$ cat src/rtl/timer_ctrl.sv
// timer_ctrl: prescaled up-counter with one-shot / auto-reload modes.
// Launch parameters are latched into shadow registers so the running
// timer is immune to changes on load_val, prescale and periodic.
module timer_ctrl #(
    parameter int WIDTH = 8,
    parameter int PS_W  = 4
) (
    input  logic             clock,
    input  logic             res,
    input  logic             start,
    input  logic             stop,
    input  logic [WIDTH-1:0] load_val,
    input  logic [PS_W-1:0]  prescale,
    input  logic             periodic,
    input  logic             irq_clr,
    output logic [WIDTH-1:0] count,
    output logic             busy,
    output logic             done,
    output logic             irq,
    output logic [1:0]       state
);

    typedef enum logic [1:0] {
        IDLE    = 2'b00,
        RUN     = 2'b01,
        DONE    = 2'b10,
        ILLEGAL = 2'b11
    } stateT;

    stateT            r_state;
    stateT            w_nextState;

    logic [WIDTH-1:0] r_count;
    logic [PS_W-1:0]  r_ps;
    logic [WIDTH-1:0] r_shLoad;
    logic [PS_W-1:0]  r_shPrescale;
    logic             r_shPeriodic;
    logic             r_done;
    logic             r_irq;

    logic             w_running;
    logic             w_launch;
    logic             w_tick;
    logic             w_terminal;

    // Stop always beats a terminal tick, so a terminal event only counts
    // when the timer is running and not being aborted in the same cycle.
    assign w_running  = (r_state == RUN);
    assign w_launch   = ((r_state == IDLE) || (r_state == DONE)) && start && !stop;
    assign w_tick     = w_running && !stop && (r_ps == r_shPrescale);
    assign w_terminal = w_tick && (r_count == r_shLoad);

    // State register.
    always_ff @(posedge clock) begin
        if (res) begin
            r_state <= IDLE;
        end else begin
            r_state <= w_nextState;
        end
    end

    // Next-state decode; the unused 11 encoding falls back to IDLE.
    always_comb begin
        w_nextState = IDLE;
        case (r_state)
            IDLE: begin
                w_nextState = w_launch ? RUN : IDLE;
            end
            RUN: begin
                if (stop) begin
                    w_nextState = IDLE;
                end else if (w_terminal && !r_shPeriodic) begin
                    w_nextState = DONE;
                end else begin
                    w_nextState = RUN;
                end
            end
            DONE: begin
                if (w_launch) begin
                    w_nextState = RUN;
                end else if (stop || irq_clr) begin
                    w_nextState = IDLE;
                end else begin
                    w_nextState = DONE;
                end
            end
            default: begin
                w_nextState = IDLE;
            end
        endcase
    end

    // Counter, prescaler, shadow copies, done pulse and sticky irq.
    always_ff @(posedge clock) begin
        if (res) begin
            r_count      <= '0;
            r_ps         <= '0;
            r_shLoad     <= '0;
            r_shPrescale <= '0;
            r_shPeriodic <= 1'b0;
            r_done       <= 1'b0;
            r_irq        <= 1'b0;
        end else begin
            r_done <= 1'b0;
            if (w_launch) begin
                r_shLoad     <= load_val;
                r_shPrescale <= prescale;
                r_shPeriodic <= periodic;
                r_count      <= '0;
                r_ps         <= '0;
            end else if (w_running && !stop) begin
                if (w_tick) begin
                    r_ps <= '0;
                    if (w_terminal) begin
                        r_count <= '0;
                        r_done  <= 1'b1;
                    end else begin
                        r_count <= r_count + WIDTH'(1);
                    end
                end else begin
                    r_ps <= r_ps + PS_W'(1);
                end
            end
            if (w_terminal) begin
                r_irq <= 1'b1;
            end else if (irq_clr) begin
                r_irq <= 1'b0;
            end
        end
    end

    // Output decode straight from registered state.
    always_comb begin
        busy  = (r_state == RUN);
        state = r_state;
        count = r_count;
        done  = r_done;
        irq   = r_irq;
    end

endmodule

$ cat config.mk
export PLATFORM = ihp-sg13g2
export DESIGN_NAME = timer_ctrl
export DESIGN_NICKNAME = d
export VERILOG_FILES = /design/src/rtl/timer_ctrl.sv
export SDC_FILE = /design/constraint.sdc
export NUM_CORES = 1
export LEC_CHECK = 0
export BUFFER_PORTS_ARGS = -buffer_cell sg13g2_buf_4
export CORE_MARGIN = 18
export CORE_UTILIZATION = 55
export DETAILED_ROUTE_END_ITERATION = 7
export HOLD_SLACK_MARGIN = 0.03
export PLACE_DENSITY = 0.8
export SLEW_MARGIN = 15
export SYNTH_ARGS = -nofsm -noshare
export SYNTH_HDL_FRONTEND = slang
export SYNTH_SLANG_ARGS = --single-unit
$ cat constraint.sdc
create_clock -name clock -period 2.3 [get_ports clock]
set_clock_uncertainty 0.1 [all_clocks]
set_input_delay 0.115 -clock clock [delete_from_list [all_inputs] [get_ports clock]]
set_output_delay 0.115 -clock clock [all_outputs]
set_load 0.02 [all_outputs]
==> results of run 1 <==
final cells by class:
class                           count  area, sq um  share of cell area (%)
Clock inverter                      3         16.3                   0.424
Timing Repair Buffer               52          731                    19.0
Inverter                            4         21.8                   0.566
Tie cell                           29          210                    5.47
Sequential cell                    29         1420                    36.9
Multi-Input combinational cell    133         1320                    34.2
Clock buffer                        9          131                    3.39
tightest hold or removal path: cells and delay by family:
| family | cells | cell delay (ns) |
|---|---|---|
| AND/OR/NAND/NOR | 2 | 0.09 |
| buffers and inverters | 1 | 0.07 |
| AO/OA/AOI/OAI | 1 | 0.05 |
sequential cells by signal, indices dropped and copies added (netlist names):
signal and cells:
r_shPrescale 4, r_ps 4, r_shLoad 8, done 1
irq 1, r_shPeriodic 1, state 2, count 8
Yosys cell counts:
library cell,n,area (sq um)
a21oi_1,22,200
a22oi_1,5,54.2
and2_1,8,72.6
and3_1,4,50.8
and4_1,1,14.5
buf_1,5,36.3
buf_2,2,18.1
buf_4,2,29.0
buf_8,1,23.6
dfrbpq_1,29,1420
inv_1,4,21.8
nand2_1,31,225
nand2_2,2,21.8
nand2b_1,4,36.3
nand2b_2,1,14.5
nand3_1,5,45.4
nand3b_1,1,12.7
nand4_1,5,54.4
nor2_1,9,65.3
nor3_1,3,27.2
nor4_1,1,10.9
nor4_2,3,65.3
o21ai_1,9,81.6
or2_1,1,9.07
or3_1,3,38.1
tiehi,1,7.26
xor2_1,15,218
timing repair:
item                                    4_1_cts  5_1_grt
hold buffers                                 15        0
gates resized for setup                       0        0
endpoints found under the setup margin        0        0
hold endpoints to repair                     15        0
worst paths after layout:
path	startpoint	to	slack [ns]	cells after the start
max reg2reg	count[4]$_SDFFE_PP0P_	count[4]$_SDFFE_PP0P_	0.96	6
min	start	state[1]$_SDFF_PP0_	0.05	4
max	count[4]$_SDFFE_PP0P_	count[4]$_SDFFE_PP0P_	0.96	6
min reg2reg	r_shLoad[6]$_SDFFE_PP0P_	r_shLoad[6]$_SDFFE_PP0P_	0.21	2
logic make-up after synthesis:
kind of cell,after synthesis
compound gates,36
buf+inv,14
flops,29
xor+xnor,15
other cells,1
simple gates,82
through the flow:
stage	setup slack, ns	hold WS [ns]	instance area [sq um]	std cells
floorplan	1.15	0.120	3080	205
global placement	1.03	0.167	3460	232
detailed placement	0.976	0.167	3460	232
CTS	0.967	0.0347	3850	259
global route	0.823	0.0359	3850	259
finish	0.958	0.0478	3850	259
layer usage:
layer	share of wire, %	up-vias
Metal5	0	-
Metal4	4.7	0
Metal1	-	757
Metal2	57	641
Metal3	39	64
power groups by stage:
| stage | Clock (mW) | Sequential [mW] | Combinational [mW] |
|---|---|---|---|
| after global placement | 0 | 0.712 | 0.0768 |
| final | 0.262 | 0.705 | 0.0976 |
| after global routing | 0.294 | 0.705 | 0.107 |
| after CTS | 0.270 | 0.705 | 0.0948 |
| after detailed placement | 0 | 0.712 | 0.0791 |
| after floorplan | 0 | 0.711 | 0.0526 |
==> metrics.txt, run 1 <==
status=finished, final reports clean; Logic pwr share=9.2%; Core Region=4900 sq um; Nets=276; main combinational cell family by area after synthesis=simple AND/OR/NAND/NOR gates; Max Freq=745 MHz; antenna violations before repair=0; post-CTS setup buffer count=0; Sw Pwr=172 uW; grt Metal3 use=9.10%; post-DR wirelength/cell=20.9 um; ratio of cells with drive above 1 in the final layout=17.4%; Crit path arrival time=1.33 ns; Overall Global Routing Usage=6.79%; Num Clock Sinks=29; Port Buffers=30; Sw Ratio=16.2%; H-tree lvl count=3; class of the worst hold path=primary input to flop; fraction of synthesized cell area in xor and xnor cells=7.58%; simple-gate share of the synthesized area=26.6%; worst slew pin tran=0.332 ns; DR pass1 iterations=4; post-route ant nets=0; Metal4 wire len=255 um; CTS tree=done; max-fanout violation count=0; power per standard cell area=277 nW/um^2; Metal4 usage=0.242%; fill count=198; WL Metal3=2.09 mm; mux share of post-synthesis cell area=0%; Via density=5.64; Worst setup EP type=flop; highest cell delay on the worst timing path=0.24 ns; yosys warns=1; Critical-path top delay cell=dfrbpq_1; Max clock buf depth=2; synth unique cells=27; clock root cell=buf_4; setup tns final=0 ns; overflow left after global routing=0; Leak Pwr=93.9 nW; Metal2 Track Usage GR=19.2%; Routed Metal2 length=3.06 mm; row cnt=18; VDD IR max=0.00274 V; fin crit share=58.3%; post-synthesis compound-gate area fraction=11.7%; Tmin final=1.34 ns; WP buf/inv=1; most frequent cells in the layout=buf_4 (39), nand2_1 (31), dfrbpq_1 (29), tiehi (29), a21oi_1 (22); Detailed Route WL=5.40 mm; synthesized area per cell=16.2 sq um; CTS buffer count=9; gr busiest metal=Metal2; Mapped Cells=177; delay-heaviest family, CP=simple AND/OR/NAND/NOR gates; slew margin rel.=86.8%; Critical Path Start Type=flop; io pins=31; pin count of the biggest net entering global routing=9; Initial Util=58.7%; initial drt markers=102; die height=108 um; CP required=2.29 ns; Die Width=108 um; sequential area share after synthesis=49.4%; commonest non-fill, non-tap cell in the layout=buf_4; CP cell instances=xor2_1, nor4_1, nand2_2, buf_1, a22oi_1, a21oi_1; largest fanout on the critical path=7; Final Slew Violations=0; latest clock arrival within the worst-skew pair=0.21 ns; vias in the first global route=1,432; global-route wire length before repair=8.76 mm; Power Total=1.06 mW; RSZ-0062 raised after global routing=no; residual DRC count=0; num tapcells=0; clock group share of total power=24.6%; ant diodes=0; synthesized area=2870 sq um; max-cap viol count=0; clock-pin slew of the registers on the worst-case setup and hold paths=0.03 ns; DP HPWL=4.02 mm; Final Util=78.6%; area grow syn2layout=33.9%; Die ar.=11,700 sq um; Sequential Power Share=66.2%; final hold viol count=0; CP Class=flop to flop; total number of vias=1,462; setup violators final=0; P_int=892 uW; global placer's final weighted congestion=0.506; FF+latch count, synth=29
(Power assumes the default switching activity.)
==> run 2: changes to the inputs <==
ABC_AREA = 1   (was not set)
CORE_UTILIZATION = 49   (was 55)
PLACE_DENSITY = 0.76   (was 0.8)
clock period = 1.2 ns   (was 2.3 ns; I/O delays follow)
==> run 2 against run 1 <==
Effect of this change:
- non-clock buffer count grew 8
- first-iteration DRC count shrank 66%
- register-to-register slack worse by 0.86 ns
- critical path depth is 1 higher
- flip-flop and latch count is the same
- final area decreased by 2.2%
- critical path type is now primary input to flop
- largest power group unchanged
==> metrics.txt, run 2 <==
CTS buffer count=9 (unchanged); most common library cells after synthesis=dfrbpq_1 (29), a21oi_1 (20), inv_1 (18), nor2_1 (18), o21ai_1 (13); Max Freq=889 MHz; post-DR wirelength/cell=18.9 um (-9.3%); Tmin final=1.13 ns; Final Slew Violations=0 (unchanged); synth unique cells=22 (-19%); FF+latch count, synth=29 (unchanged); max-cap viol count=0 (unchanged); Via density=4.85 (-14%); ant diodes=0 (unchanged); CP Class=primary input to flop; antenna violations before repair=0 (unchanged); Non-Filler Instances=256 (-1.2%); residual DRC count=0 (unchanged); Synth area leaders=dfrbpq_1 (54%), a21oi_1 (6.9%), xor2_1 (5.5%), nor2_1 (5.0%), o21ai_1 (4.5%); Nets=273 (-1.1%); Place WS=0.0251 ns (-0.951 ns); max-fanout violation count=0 (unchanged); setup violators final=0 (unchanged); latest clock arrival within the worst-skew pair=0.21 ns (about the same); Sequential Power Share=66.3% (about the same); DR pass1 iterations=4 (unchanged); Sw Ratio=16.0% (-0.19 points); overflow left after global routing=0 (unchanged); commonest non-fill, non-tap cell in the layout=buf_4; CP required=1.19 ns (-1.10 ns); Yosys top cell by area=dfrbpq_1; yosys warns=1 (unchanged); Overall Global Routing Usage=6.13% (-0.65 points); initial drt markers=35 (-66%); Routed Metal2 length=2.68 mm (-12%); post-route ant nets=0 (unchanged); P_int=1.73 mW (+94%); Logic pwr share=8.9% (-0.3 points); total number of vias=1,242 (-15%); setup tns final=0 ns (unchanged); clock root cell=buf_4; Leak Pwr=116 nW (+24%); row cnt=19 (+1); Core Region=5210 sq um (+6.3%); Placed Instances=227 (-2.2%); clock group share of total power=24.8% (+0.2 points); Die ar.=11,900 sq um (+1.7%); most frequent cells in the layout=buf_4 (39), tiehi (29), dfrbpq_1 (25); Die Width=109 um (+0.82%); class of the worst hold path=primary input to flop; DP HPWL=3.64 mm (-9.4%); global-route wire length before repair=7.96 mm (-9.1%); sequential area share after synthesis=54.1% (+4.7 points); WL Metal3=2.11 mm (+0.72%); synthesized area=2620 sq um (-8.7%); H-tree lvl count=3 (unchanged); num tapcells=0 (unchanged); Critical Path Start Type=primary input; io pins=31 (unchanged); Power Total=2.06 mW (+93%); Hold WS=0.0641 ns (+0.0163 ns); Num Clock Sinks=29 (unchanged); vias in the first global route=1,324 (-7.5%); Max clock buf depth=2 (unchanged); most frequent cell after synthesis=dfrbpq_1; Sw Pwr=329 uW (+91%); final setup margin=0.0748 ns (-0.883 ns); Mapped Cells=160 (-9.6%); status=finished, final reports clean; CTS tree=done; slew margin rel.=93.7% (+6.9 points); power per standard cell area=547 nW/um^2 (+98%); pin count of the biggest net entering global routing=9 (unchanged); final hold viol count=0 (unchanged); die height=109 um (+0.82%); Crit path arrival time=1.12 ns (-0.21 ns); clock-pin slew of the registers on the worst-case setup and hold paths=0.04 ns (about the same); worst slew pin tran=0.158 ns (-0.174 ns); Initial Util=50.4% (-8.3 points); RSZ-0062 raised after global routing=no; ratio of cells with drive above 1 in the final layout=23.0% (+5.7 points); Yosys top cell area share=54.1% (+4.7 points); top_reg_cell synth=dfrbpq_1; synthesized area per cell=16.4 sq um (+0.99%); area grow syn2layout=43.4%; Detailed Route WL=4.84 mm (-10%); fin crit share=93.8%; Worst setup EP type=flop; Port Buffers=30 (unchanged); global placer's final weighted congestion=0.537 (+6.1%); Metal4 wire len=59 um (-77%); largest fanout on the critical path=8 (+1); VDD IR max=0.00484 V (+77%)
run 2: cell types whose count changed after synthesis, sizes merged, moves of 4 or more:
cell | before | now
xnor2 | 0 | 5
and2 | 8 | 2
o21ai | 9 | 13
nor3 | 3 | 11
nand4 | 5 | 1
buf | 10 | 4
a22oi | 5 | 0
xor2 | 15 | 10
nor4 | 4 | 0
nand2b | 5 | 0
inv | 4 | 20
nand2 | 33 | 12
and3 | 4 | 0
nor2 | 9 | 21
run 2: worst paths after layout:
| path | slack (ns) | cells after the start | end | start |
|---|---|---|---|---|
| setup / recovery | 0.07 | 7 | r_shPrescale[1]$_SDFFE_PP0P_ | stop |
| hold / removal | 0.06 | 4 | r_shPrescale[3]$_SDFFE_PP0P_ | start |
| setup reg to reg | 0.10 | 7 | count[1]$_SDFFE_PP0P_ | state[0]$_SDFF_PP0_ |
| hold reg to reg | 0.20 | 2 | r_shLoad[0]$_SDFFE_PP0P_ | r_shLoad[0]$_SDFFE_PP0P_ |
run 2: layer usage:
layer | vias up | share of wire, % | track usage [%]
Metal1 | 709 | - | -
Metal2 | 517 | 55 | 16.1
Metal3 | 16 | 43 | 9.33
Metal4 | 0 | 1.2 | 0
Metal5 | - | 0 | 0
run 2: cell type report:
class	count	area [sq um]
Inverter	20	120
Sequential cell	29	1430
Clock inverter	3	16.3
Tie cell	29	210
Fill cell	243	1440
Clock buffer	9	131
Multi-Input combinational cell	106	1060
Timing Repair Buffer	60	800
run 2: through the flow:
stage / cell area, sq um / utilization [%]
floorplan: 2830 / -
global placement: 3330 / 63.9
detailed placement: 3330 / 63.9
CTS: 3740 / 71.8
global route: 3760 / 72.3
finish: 3760 / 72.3
run 2: kinds of logic (layout without fill, tap and decap cells):
group	Yosys count	after routing	synth area share (%)
AO/OA/AOI/OAI	34	34	11.9
XOR/XNOR	15	15	8.30
buffers and inverters	24	92	5.67
flip-flops	29	29	54.1
other	1	29	0.277
AND/OR/NAND/NOR	57	57	19.7
run 2: critical path, stage by stage:
cell	delay, ns
buf_4	0.06
dlygate4sd3_1	0.38
nor2_1	0.14
nand2_2	0.14
buf_2	0.15
o21ai_1	0.12
a21oi_1	0.06
run 2: what timing repair did:
| item | 4_1_cts | 5_1_grt |
|---|---|---|
| gates resized for setup | 0 | 7 |
| hold endpoints to repair | 16 | 0 |
| setup buffers | 0 | 1 |
| endpoints found under the setup margin | 0 | 14 |
| hold buffers | 16 | 0 |
run 2: power groups by stage:
| stage | clock network [mW] | registers (mW) | logic [mW] |
|---|---|---|---|
| global route | 0.565 | 1.37 | 0.202 |
| global placement | 0 | 1.38 | 0.139 |
| CTS | 0.523 | 1.36 | 0.175 |
| floorplan | 0 | 1.38 | 0.0824 |
| finish | 0.511 | 1.36 | 0.182 |
| detailed placement | 0 | 1.38 | 0.142 |
==> run 3: changes to the inputs <==
CTS_CLUSTER_DIAMETER = 30   (was not set)
SKIP_LAST_GASP = 1   (was not set)
clock period = 1 ns   (was 1.2 ns; I/O delays follow)
==> run 3 against run 2 <==
Effect of this change:
- the run now ends with setup timing unresolved
- combinational power up 36%
- clock power rose by 30%
- sequential share of layout area shrank 2.6 points
- utilization rose by 5.7 points
- count of clock-buffer cells in the layout increased by 3
- first-iteration DRC count grew to 2.5 times the previous value
- final area increased by 7.9%
- worst setup slack got worse by 0.19 ns
- largest cell class unchanged
==> metrics.txt, run 3 (same netlist as run 2, synthesis figures left out) <==
class of the worst hold path=primary input to flop; residual DRC count=0 (unchanged); DP Area=3550 sq um (+6.8%); R2R Setup Slk=-0.11 ns (-0.21 ns); CP Class=flop to flop; failing checks=setup timing; Max Freq=897 MHz; Critical Path Start Type=flop; max-fanout violation count=0 (unchanged); fin area=4060 sq um (+7.9%); row cnt=19 (unchanged); Via density=5.00 (+3.0%); Core Region=5210 sq um (unchanged); CTS buffer count=9 (unchanged); Tmin final=1.11 ns; Num Clock Sinks=29 (unchanged); antenna violations before repair=0 (unchanged); setup violators final=27 (+27); Port Buffers=30 (unchanged); Die Width=109 um (unchanged); area grow syn2layout=54.7%; io pins=31 (unchanged); Final Slew Violations=0 (unchanged); fin crit share=111%; global placer's final weighted congestion=0.506 (-5.9%); # hold bufs at CTS=15 (-1); worst hold start=stop; Detailed Route WL=5.58 mm (+15%); Initial Util=50.4% (unchanged); Worst Hold End=state[1]$_SDFF_PP0_; post-route ant nets=0 (unchanged); fill count=225 (-7.4%); Hold Path Stages=4 (unchanged); max-cap viol count=0 (unchanged); Max clock buf depth=2 (unchanged); initial drt markers=89 (+150%); worst slew pin tran=0.154 ns (-0.00427 ns); final hold viol count=0 (unchanged); power per standard cell area=628 nW/um^2 (+15%); highest cell delay on the worst timing path=0.20 ns (-0.18 ns); VDD IR max=0.00705 V (+46%); overflow left after global routing=0 (unchanged); vias in the first global route=1,425 (+7.6%); largest fanout on the critical path=3 (-5); num tapcells=0 (unchanged); Nets=301 (+10%); Non-Filler Instances=287 (+12%); reg-to-reg startpoint=state[0]$_SDFF_PP0_; total number of vias=1,434 (+15%); status=finished with violations; Worst setup EP type=flop; post-DR wirelength/cell=19.4 um (+2.8%); CTS tree=done; Leak Pwr=103 nW (-12%); global-route wire length before repair=8.81 mm (+11%); Placed Instances=254 (+12%); reg2reg path depth=8 (+1); ratio of cells with drive above 1 in the final layout=25.8% (+2.7 points); Critical-path top delay cell=dfrbpq_2; Hold WS=0.00254 ns (-0.0616 ns); most frequent cells in the layout=buf_4 (41), buf_1 (39), tiehi (29); ant diodes=0 (unchanged); DR pass1 iterations=4 (unchanged); final setup margin=-0.115 ns (-0.189 ns); Crit path arrival time=1.09 ns (-0.03 ns); clock root cell=buf_4; Power Total=2.55 mW (+24%); CP cell instances=inv_4, nor3_2, buf_2, and2_1, nand3_1, inv_1, nor2_1, nor3_1; clock-pin slew of the registers on the worst-case setup and hold paths=0.04 ns (about the same); reg-to-reg endpoint=r_ps[3]$_SDFFE_PP0P_; commonest non-fill, non-tap cell in the layout=buf_4; Crit. Startpoint=state[0]$_SDFF_PP0_; CP required=0.98 ns (-0.21 ns); slew margin rel.=93.9% (+0.17 points); Overall Global Routing Usage=6.75% (+0.62 points); die height=109 um (unchanged); H-tree lvl count=3 (unchanged); Die ar.=11,900 sq um (unchanged); latest clock arrival within the worst-skew pair=0.21 ns (about the same); RSZ-0062 raised after global routing=yes; pin count of the biggest net entering global routing=9 (unchanged); DP HPWL=4.26 mm (+17%)
run 3: changes by cell type in the layout (fill, tap and decap cells not counted), sizes merged:
cell / previous run / this run
buf: 53 / 85
dlygate4sd3: 16 / 15
run 3: critical path: cells and delay by family, from the launching register on:
kind | cells | cell delay [ns]
buf+inv | 3 | 0.23
flops | 1 | 0.20
simple gates | 5 | 0.45
run 3: area by class of cell:
cell class	count	area, sq um	share of cell area [%]
Timing Repair Buffer	88	1050	25.7
Multi-Input combinational cell	106	1080	26.6
Sequential cell	29	1430	35.3
Clock inverter	3	16.3	0.402
Clock buffer	12	152	3.76
Inverter	20	120	2.95
Tie cell	29	210	5.19
run 3: stage by stage:
stage               setup TNS (ns)  util [%]  setup WS [ns]
floorplan                   -0.560         -        -0.0946
global placement            -0.592      68.2        -0.0656
detailed placement           -1.21      68.2        -0.0786
CTS                          -1.03      77.0        -0.0850
global route                 -3.22      78.0         -0.198
finish                       -1.49      78.0         -0.115
run 3: what timing repair did:
action                                  CTS  global route
endpoints found under the setup margin   28            29
pin swaps                                 4             6
setup buffers                             2             1
cloned                                    0             0
gates resized for setup                   4            10
endpoints found under the hold margin    16             1
run 3: where the power goes:
group	switching (mW)	internal, mW	total (mW)
Clock	0.293	0.371	0.665
Sequential	0.0169	1.62	1.64
Combinational	0.114	0.132	0.247
run 3: worst max path at each step:
stage | slack (ns) | cells after the start | endpoint
floorplan | -0.09 | 8 | count[4]$_SDFFE_PP0P_
global placement | -0.07 | 7 | state[0]$_SDFF_PP0_
detailed placement | -0.08 | 7 | state[0]$_SDFF_PP0_
CTS | -0.08 | 8 | r_ps[3]$_SDFFE_PP0P_
global route | -0.20 | 8 | r_ps[3]$_SDFFE_PP0P_
finish | -0.11 | 8 | r_ps[3]$_SDFFE_PP0P_
run 3: metal layers:
metal	routed length (um)	track usage, %
Metal4	228	0
Metal3	2200	9.69
Metal2	3140	18.5
Metal5	11	0
